--- src/rtl/arith_pkg.sv ---
// Shared arithmetic-datapath definitions: sequencer state encoding and
// signed saturation limits used by the multiplier and the divider.
package arith_pkg;

    typedef enum logic [1:0] {
        S_IDLE = 2'd0,
        S_CALC = 2'd1,
        S_FIX  = 2'd2
    } arith_state_t;

    // Bit patterns of the W-bit signed extremes, returned in 32 bits for slicing.
    function automatic logic [31:0] sat_max(input int w);
        return (32'd1 << (w - 1)) - 32'd1;
    endfunction

    function automatic logic [31:0] sat_min(input int w);
        return 32'd1 << (w - 1);
    endfunction

endpackage

--- src/rtl/sign_mag_conv.sv ---
// Combinational two's-complement <-> sign/magnitude conversion: conditional negate.
module sign_mag_conv #(
    parameter int WIDTH = 4
) (
    input  logic [WIDTH-1:0] value,
    input  logic             negate,
    output logic [WIDTH-1:0] result
);

    assign result = negate ? (~value + {{(WIDTH-1){1'b0}}, 1'b1}) : value;

endmodule

--- src/rtl/sdiv8by4_seq.sv ---
// Sequential signed 2W/W truncating divider with start/done handshake.
// Build option SDIV_OVF_SAT_EN: saturate the quotient on overflow instead of zeroing it.
//
//  state  | meaning
//  S_IDLE | waiting for start (ignored while the done pulse is high)
//  S_CALC | one restoring division step per cycle, WIDTH cycles
//  S_FIX  | apply signs, range check, register results and pulse done
module sdiv8by4_seq
    import arith_pkg::*;
#(
    parameter int WIDTH = 4
) (
    input  logic               clk,
    input  logic               rst_n,
    input  logic               start,
    input  logic [2*WIDTH-1:0] dividend,
    input  logic [WIDTH-1:0]   divisor,
    output logic               busy,
    output logic               done,
    output logic [WIDTH-1:0]   quotient,
    output logic [WIDTH-1:0]   remainder,
    output logic               ovf,
    output logic               dz
);

    localparam int CW = $clog2(WIDTH) + 1;
    localparam logic [CW-1:0] CNT_LOAD = CW'(WIDTH - 1);
    localparam logic [31:0] SAT_MAX_32 = sat_max(WIDTH);
    localparam logic [31:0] SAT_MIN_32 = sat_min(WIDTH);
    localparam logic [WIDTH-1:0] SAT_MAX = SAT_MAX_32[WIDTH-1:0];
    localparam logic [WIDTH-1:0] SAT_MIN = SAT_MIN_32[WIDTH-1:0];

    arith_state_t state_q, state_d;
    logic [CW-1:0]      cnt_q;
    logic [2*WIDTH-1:0] acc_q;
    logic [WIDTH-1:0]   dvs_q;
    logic               sign_q_q, sign_r_q, dz_q, ovf_hi_q;

    logic               busy_q, done_q, ovf_out_q, dz_out_q;
    logic [WIDTH-1:0]   quotient_q, remainder_q;

    logic               accept;
    logic [2*WIDTH-1:0] dividend_mag;
    logic [WIDTH-1:0]   divisor_mag;
    logic [WIDTH+1:0]   diff;
    logic [2*WIDTH-1:0] step_acc;
    logic [WIDTH-1:0]   q_signed, r_signed, q_mag;
    logic               range_fail, ovf_fix;
    logic [WIDTH-1:0]   q_result, r_result;

    assign accept = (state_q == S_IDLE) && start && !done_q;

    sign_mag_conv #(.WIDTH(2*WIDTH)) u_abs_dividend (
        .value  (dividend),
        .negate (dividend[2*WIDTH-1]),
        .result (dividend_mag)
    );

    sign_mag_conv #(.WIDTH(WIDTH)) u_abs_divisor (
        .value  (divisor),
        .negate (divisor[WIDTH-1]),
        .result (divisor_mag)
    );

    sign_mag_conv #(.WIDTH(WIDTH)) u_neg_quotient (
        .value  (acc_q[WIDTH-1:0]),
        .negate (sign_q_q),
        .result (q_signed)
    );

    sign_mag_conv #(.WIDTH(WIDTH)) u_neg_remainder (
        .value  (acc_q[2*WIDTH-1:WIDTH]),
        .negate (sign_r_q),
        .result (r_signed)
    );

    // Partial remainder after the shift is W+1 bits; an extra bit holds the borrow.
    assign diff = {1'b0, acc_q[2*WIDTH-1:WIDTH-1]} - {2'b00, dvs_q};

    always_comb begin
        step_acc = {acc_q[2*WIDTH-2:0], 1'b0};
        if (!diff[WIDTH+1]) begin
            step_acc = {diff[WIDTH-1:0], acc_q[WIDTH-2:0], 1'b1};
        end
    end

    assign q_mag      = acc_q[WIDTH-1:0];
    assign range_fail = sign_q_q ? (q_mag > SAT_MIN) : (q_mag > SAT_MAX);
    assign ovf_fix    = dz_q | ovf_hi_q | range_fail;

    always_comb begin
        q_result = q_signed;
        r_result = r_signed;
        if (ovf_fix) begin
            r_result = '0;
`ifdef SDIV_OVF_SAT_EN
            // Divide-by-zero has no meaningful quotient sign, so follow the dividend.
            if (dz_q ? sign_r_q : sign_q_q) begin
                q_result = SAT_MIN;
            end else begin
                q_result = SAT_MAX;
            end
`else
            q_result = '0;
`endif
        end
    end

    always_comb begin
        state_d = state_q;
        case (state_q)
            S_IDLE:  if (accept) state_d = S_CALC;
            S_CALC:  if (cnt_q == '0) state_d = S_FIX;
            S_FIX:   state_d = S_IDLE;
            default: state_d = S_IDLE;
        endcase
    end

    always_ff @(posedge clk or negedge rst_n) begin
        if (!rst_n) begin
            state_q <= S_IDLE;
        end else begin
            state_q <= state_d;
        end
    end

    always_ff @(posedge clk or negedge rst_n) begin
        if (!rst_n) begin
            cnt_q    <= '0;
            acc_q    <= '0;
            dvs_q    <= '0;
            sign_q_q <= 1'b0;
            sign_r_q <= 1'b0;
            dz_q     <= 1'b0;
            ovf_hi_q <= 1'b0;
        end else begin
            if (state_q == S_IDLE) begin
                cnt_q <= CNT_LOAD;
            end else if (state_q == S_CALC) begin
                cnt_q <= cnt_q - 1'b1;
            end
            if (accept) begin
                acc_q    <= dividend_mag;
                dvs_q    <= divisor_mag;
                sign_q_q <= dividend[2*WIDTH-1] ^ divisor[WIDTH-1];
                sign_r_q <= dividend[2*WIDTH-1];
                dz_q     <= (divisor == '0);
                ovf_hi_q <= (dividend_mag[2*WIDTH-1:WIDTH] >= divisor_mag);
            end else if (state_q == S_CALC) begin
                acc_q <= step_acc;
            end
        end
    end

    // busy stays up through the done cycle so a start there is visibly refused.
    always_ff @(posedge clk or negedge rst_n) begin
        if (!rst_n) begin
            busy_q      <= 1'b0;
            done_q      <= 1'b0;
            quotient_q  <= '0;
            remainder_q <= '0;
            ovf_out_q   <= 1'b0;
            dz_out_q    <= 1'b0;
        end else begin
            done_q <= (state_q == S_FIX);
            if (accept) begin
                busy_q <= 1'b1;
            end else if (done_q) begin
                busy_q <= 1'b0;
            end
            if (state_q == S_FIX) begin
                quotient_q  <= q_result;
                remainder_q <= r_result;
                ovf_out_q   <= ovf_fix;
                dz_out_q    <= dz_q;
            end
        end
    end

    assign busy      = busy_q;
    assign done      = done_q;
    assign quotient  = quotient_q;
    assign remainder = remainder_q;
    assign ovf       = ovf_out_q;
    assign dz        = dz_out_q;

endmodule

--- config.mk ---
export PLATFORM = asap7
export DESIGN_NAME = sdiv8by4_seq
export DESIGN_NICKNAME = d
export VERILOG_FILES = /design/src/rtl/arith_pkg.sv /design/src/rtl/sign_mag_conv.sv /design/src/rtl/sdiv8by4_seq.sv
export SDC_FILE = /design/constraint.sdc
export NUM_CORES = 1
export LEC_CHECK = 0
export ABC_AREA = 1
export BUFFER_PORTS_ARGS = -buffer_cell BUFx2_ASAP7_75t_R
export CORE_ASPECT_RATIO = 0.7
export CORE_UTILIZATION = 40
export CORNER = WC
export CTS_BUF_LIST = BUFx8_ASAP7_75t_R
export CTS_CLUSTER_DIAMETER = 10
export DETAILED_ROUTE_END_ITERATION = 12
export PLACE_DENSITY_LB_ADDON = 0.12
export SLEW_MARGIN = 10
export SYNTH_ARGS = -nofsm -noshare
export SYNTH_HDL_FRONTEND = slang
export SYNTH_SLANG_ARGS = --single-unit
export TNS_END_PERCENT = 1
--- constraint.sdc ---
# times in ps, capacitances in fF
create_clock -name clk -period 620 [get_ports clk]
set_input_delay 93 -clock clk [delete_from_list [all_inputs] [get_ports clk]]
set_output_delay 93 -clock clk [all_outputs]
set_load 5 [all_outputs]
Word level (Yosys, flattened, before mapping)
Index checks and enable logic that the tools add are counted.
{ "word_totals": {"latch_bits": 0, "mem_bits_ro": 0, "output_inout_bits": 12, "regBits": 33, "mem_bits_rw": 0, "elab_cells": 61, "input_bits": 15, "mem_count": 0} }
{ "classes": {"magnitude_cmp": 3, "mul": 0, "shift": 0, "n_mux": 17, "div_mod_pow": 0, "bitwise": 7, "addsub": 6, "eq_ne": 4, "n_reduce_logical": 10} }
{ "op_table": {"columns": ["op", "n"], "rows": [
  ["8-bit two-way mux", 4],
  ["4-bit two-way mux", 5],
  ["4-bit by 1-bit adder with 4-bit output (second input constant)", 3],
  ["4-bit inverter", 3],
  ["8-bit by 1-bit adder with 8-bit output (second input constant)", 1],
  ["8-bit inverter", 1],
  ["3-bit two-way mux", 2],
  ["2-bit nonzero test", 3],
  ["5-bit by 4-bit subtractor with 6-bit output", 1],
  ["4-bit greater-or-equal comparator", 1],
  ["4-bit by 3-bit > comparator with 1-bit output (second input constant)", 1],
  ["4-bit > comparator (second input constant)", 1],
  ["4-bit logical NOT", 1],
  ["2-bit two-way mux", 2],
  ["2-bit inequality test (second input constant)", 2],
  ["2-bit case mux with 2 select lines", 1],
  ["3-bit logical NOT", 1],
  ["1-bit two-way mux", 3],
  ["3-bit by 1-bit subtractor with 3-bit output (second input constant)", 1],
  ["2-bit by 1-bit == test with 1-bit output (second input constant)", 1],
  ["2-bit == test (second input constant)", 1],
  ["1-bit logical AND", 2],
  ["2-bit logical NOT", 1],
  ["1-bit OR", 2],
  ["other kinds (3)", 3]
]} }

Depth between registers and ports, before layout
{ "logic_depth": {"ltp_word": 5, "mapped_depth": 12, "depth_no_buf": 12} }

Hierarchy
Synthesis repeated with hierarchy kept, for this count alone.
{ "unflattened": {"hier_cells": 247, "area_unflattened_um2": 33.315} }
{ "by_module_without_submodules": {"columns": ["mod", "seq_area_each_um2", "cells_per_inst", "instances", "area_per_inst_um2"], "rows": [
  ["sdiv8by4_seq", 12.510, 187, 1, 26.594],
  ["sign_mag_conv at u_abs_divisor ...", 0.000, 11, 3, 1.196],
  ["sign_mag_conv at u_abs_dividend", 0.000, 27, 1, 3.135]
]} }

Worst setup path after synthesis
No wires, ideal clock.
{ "synth_path": {"kind": "flip-flop to flip-flop", "startpoint": "register acc_q[3]", "endpoint": "register acc_q[5]", "n_path_buf": 0, "arrival_time_ps": 476.6, "t_required_ps": 607.7, "setup_ps": 12.3, "synth_period_minus_slack_ps": 489.0, "stages_incl_launch_ff": 13, "slack_ps": 131.0, "cell_sequence": "DFFASRHQNx1 > INVx1 > NOR2x1 > FAx1 > INVx1 > FAx1 > INVx1 > NOR2x1 > NOR2x1 > INVx1 > NOR2x1 > AO21x1 > AO21x1"} }
{ "synth_via": {"elab_chain_cells": 4} }
{ "synth_rtl": {"columns": ["element", "line_no", "source"], "rows": [
  ["from (decl)", "sdiv8by4_seq.sv:35", "logic [2*WIDTH-1:0] acc_q;"],
  ["from (signal assigned)", "sdiv8by4_seq.sv:143", "acc_q <= dividend_mag;"],
  ["from (signal assigned)", "sdiv8by4_seq.sv:150", "acc_q <= step_acc;"],
  ["5-bit by 4-bit subtractor with 6-bit output", "sdiv8by4_seq.sv:78", "assign diff = {1'b0, acc_q[2*WIDTH-1:WIDTH-1]} - {2'b00, dvs_q};"],
  ["8-bit two-way mux", "sdiv8by4_seq.sv:82", "if (!diff[WIDTH+1]) begin"],
  ["8-bit two-way mux", "sdiv8by4_seq.sv:149", "end else if (state_q == S_CALC) begin"],
  ["8-bit two-way mux", "sdiv8by4_seq.sv:142", "if (accept) begin"]
]} }
Every way passes these cells. The select of a mux whose other input is x is not followed.
A chain may end at the register's enable or synchronous reset.

Worst setup path after layout
{ "layout_path": {"startpoint": "register acc_q[3]", "endpoint": "register acc_q[4]"} }
{ "layout_via": {"elab_chain_cells": 4} }
{ "layout_rtl": {"columns": ["element", "line_no"], "rows": [
  ["5-bit by 4-bit subtractor with 6-bit output", "sdiv8by4_seq.sv:78"],
  ["8-bit two-way mux (*)", "sdiv8by4_seq.sv:82"],
  ["8-bit two-way mux (*)", "sdiv8by4_seq.sv:149"],
  ["8-bit two-way mux (*)", "sdiv8by4_seq.sv:142"]
]} }
Every way passes the cells marked *; elsewhere a longest branch is shown, timed or not. The select of a mux whose other input is x is not followed.

==> summary by stage <==
Status
The flow ran to the end, and the final reports show no timing, DRC or antenna violations.

Synth
Of the synthesized area, sequential elements account for 0.415. Of the total synthesized cell area, the portion taken by full adders, half adders and majority gates is 0.0135. The cell count after synthesis came out at 216. The post-synthesis cell area is 30.1 sq um.

The synthesis warning total is 1. After synthesis the netlist holds a flip-flop and latch count of 33. The most frequent cell after synthesis is INVx1.

The most instantiated flip-flop cell in the synthesis netlist is DFFASRHQNx1. The compound-cell area share of the yosys netlist is 0.246. The xor-xnor portion of the synthesized cell area is 0.0532. Of the post-synthesis cell area, the dominant cell type holds 0.415. The main combinational cell family by area after synthesis is compound AO/OA/AOI/OAI gates. The mean cell area of the mapped netlist is ~0.14 sq um.

The synthesized design spends more area on one cell type than any other, namely DFFASRHQNx1. The commonest cells after synthesis are INVx1, DFFASRHQNx1, AO21x1. Yosys attributes the largest share of cell area to DFFASRHQNx1, AO21x1, INVx1. The basic-gate share of the synthesized area counting and, or, nand and nor cells is 0.172. The number of unique standard cell types used by synthesis is 36. The share of async-settable or async-resettable flops after synthesis is 1.00.

Clock network
The post-cts repair resize count is 0. The H-tree was split into 2 levels. CTS placed an instance of BUFx8 at the clock tree root.

Clock-pin slew was measured on the worst setup and hold paths at between 20 and 25 ps. TritonCTS built the clock tree. The clock passes through at most 2 buffers. The number of sinks handled by clock tree synthesis is 33. The number of buffers added by the clock tree synthesis step is 5. For this design, the CTS-stage hold fixing added 0 buffers. Clock latency on the worst-skew pair, taken at its later pin, is 67 ps. The buffers inserted during post-CTS setup optimization is 0.

Pwr
In this run the power density over the cells is 8790 mW/mm^2. The worst ir drop on vdd is 2.87 mV. The static leakage power is 297 nW. The total power is a little over 0.3 mW.

Setup path
On the critical path, the stage with the largest delay is an instance of DFFASRHQNx1. STA classifies the critical path endpoint as a register. The required time of the worst setup path is about 650 ps. The worst setup slack for register-to-register paths is about 95 ps. The kind of start point of the critical path is a register. Data arrives at the worst endpoint at between 500 and 600 ps.

The maximum net fanout on the critical path is 5. The most numerous cell type found on the critical path is NOR2x1. For the worst flop-to-flop path, the logic depth is 12. On the worst path, the slowest cell contributes a delay of about 120 ps. The signal on the critical path passes through INVx1 -> NOR2x1 -> FAx1 -> INVx1 -> FAx1 -> INVx1 -> NOR2x1 -> NOR2x1 -> NOR2x1 -> OAI21x1 -> AOI21x1 -> OAI22x1. The critical path is of the reg2reg type.

Floorplan
The number of rows in the core area is 26. 27 I/O pins were placed. The core region area is ~72 sq um. From left edge to right edge, the die measures roughly 12 um.

The die footprint is 115 sq um. The die is 9.26 um tall. For this configuration, the core starts out at a cell density of 0.416.

Timing
The final number of hold-violating endpoints is 0. For the finished layout, the period the worst path requires is 525 ps. The final count of pins violating max slew is 0.

Based on the critical path, the design can be clocked at up to approximately 1900 MHz. Setup violations remaining at the end of the flow were counted as 0. Setup repair after global routing left no endpoint under its margin. Measured against its own limit, the worst slew margin works out to 0.295. For the pin with the worst max-slew slack, the measured transition is between 200 and 250 ps.

The smallest setup slack after layout is 95.2 ps. The final worst-path cycle share is 0.847. The worst clock skew on the final layout is 3.46 ps. The final-layout setup total negative slack is 0 ps.

Routing
The average vias per placed instance is between 5 and 6. After detailed routing, the average wire length per cell comes to 1.52 um. The total iterations of the first detailed-routing run is 4. The number of vias after detailed routing is 1931. After detailed routing, the number of remaining DRC violations is 0. Wires add up to 502 um.

The count of antenna-violating nets left after detailed routing is 0. In this run, the number of DRC markers left after iteration 0 of detailed routing was 53.

Placement
The HPWL after detailed placement is 408 um. The number of port buffers is 26. At the placement stage, the worst setup path has a slack of around 96 ps. The routability congestion estimate from global placement is between 0.5 and 0.6.

Global route
The total track usage is 0.0584. The overflow left after global routing is 0. The first global-routing pass estimated 845 um of wire. The number of global-route vias before repair is 1755. The maximum number of pins on one net before global-route repair is 34.

Cells and area
0 antenna diodes ended up in the layout. At the end of the flow, the number of nets in the layout was ~290. The area growth from synthesis to layout is 17.3%. In the final layout, the share of cells above drive strength 1 is 0.234.

Hold path
The path class of the lowest-slack min-delay path is in2reg. Along the worst hold path, the cell count comes to 2.

Run
Max-cap violations in this run came to 0.
## layout by cell type (no fill, tap or decap), drive strengths merged
| cell type | n |
|---|---|
| TIEHI | 33 |
| INV | 50 |
| XNOR2 | 1 |
| NOR3 | 1 |
| AOI21 | 7 |
| OAI22 | 9 |
| AOI22 | 1 |
| DFFASRHQN | 33 |
| XOR2 | 9 |
| OAI21 | 15 |
| AO221 | 4 |
| AND3 | 5 |
| NAND2 | 7 |
| NAND3 | 3 |
| AND2 | 5 |
| BUF | 33 |
| OR3 | 5 |
| OA21 | 4 |
| OA22 | 1 |
| AO21 | 24 |
| NOR2 | 22 |
| AND5 | 1 |
| AO22 | 1 |
| FA | 2 |
| AND4 | 1 |
| OR2 | 1 |
## path summary, 6_finish.rpt
| path | startpoint | endpoint |
|---|---|---|
| min in group asynchronous | rst_n | ovf |
| min reg2reg | remainder[1] | remainder[1] |
| max | acc_q[3] | acc_q[4] |
| max reg2reg | acc_q[3] | acc_q[4] |
| min | divisor[0] | dvs_q[0] |
| max in group asynchronous | rst_n | ovf_hi_q |
## sequential cells by signal (all words and copies together), names as in the netlist
signal     cells
acc_q          8
busy           1
cnt_q          3
done           1
dvs_q          4
dz             1
dz_q           1
ovf            1
ovf_hi_q       1
quotient       4
remainder      4
sign_q_q       1
sign_r_q       1
state_q        2
## through the flow
stage / hold slack (ps) / instance area (sq um) / instances / utilization
global placement: 82.5 / 34.3 / 322 / 0.473
floorplan: 64.8 / 31.5 / 248 / -
detailed placement: 83.3 / 34.3 / 322 / 0.473
CTS: 65.2 / 35.3 / 330 / 0.488
finish: 66.2 / 35.3 / 330 / 0.488
global route: 65.4 / 35.3 / 330 / 0.488
## cell type report
type | instances | area, sq um
Tie cell | 33 | 1.44
Inverter | 47 | 2.14
Multi-Input combinational cell | 129 | 14.6
Clock inverter | 3 | 0.204
Sequential cell | 33 | 12.5
Tap cell | 52 | 1.52
Fill cell | 419 | 37.1
Clock buffer | 5 | 0.875
Timing Repair Buffer | 28 | 2.04
## critical path: cells and delay by family (launching register included)
| family | cells | cell delay [ps] |
|---|---|---|
| compound gates | 3 | 75 |
| fa+ha+maj | 2 | 59 |
| buf+inv | 3 | 107 |
| flops | 1 | 117 |
| simple gates | 4 | 133 |
## cells by family (layout without fill, tap and decap cells)
family	count (synthesis)	after routing
AOI/OAI and AO/OA	66	66
DFF	33	33
and+or+nand+nor	51	51
adders and majority gates	2	2
buffers and inverters	53	83
other	1	33
xor gates and xnor gates	10	10
## power by group
group / switching (mW) / internal (mW) / leakage [nW]
Clock: 0.0182 / 0.0227 / 19.3
Sequential: 0.0229 / 0.0831 / 77.5
Combinational: 0.0879 / 0.0755 / 201
Total: 0.129 / 0.181 / 297
## layer usage
layer | track usage | routed length (um)
M6 | 0 | 0
M2 | 0.153 | 234
M4 | 0.0236 | 46
M5 | 0.0188 | 11
M7 | 0 | 0
M3 | 0.0948 | 210
Power figures use the tool's default switching activity.
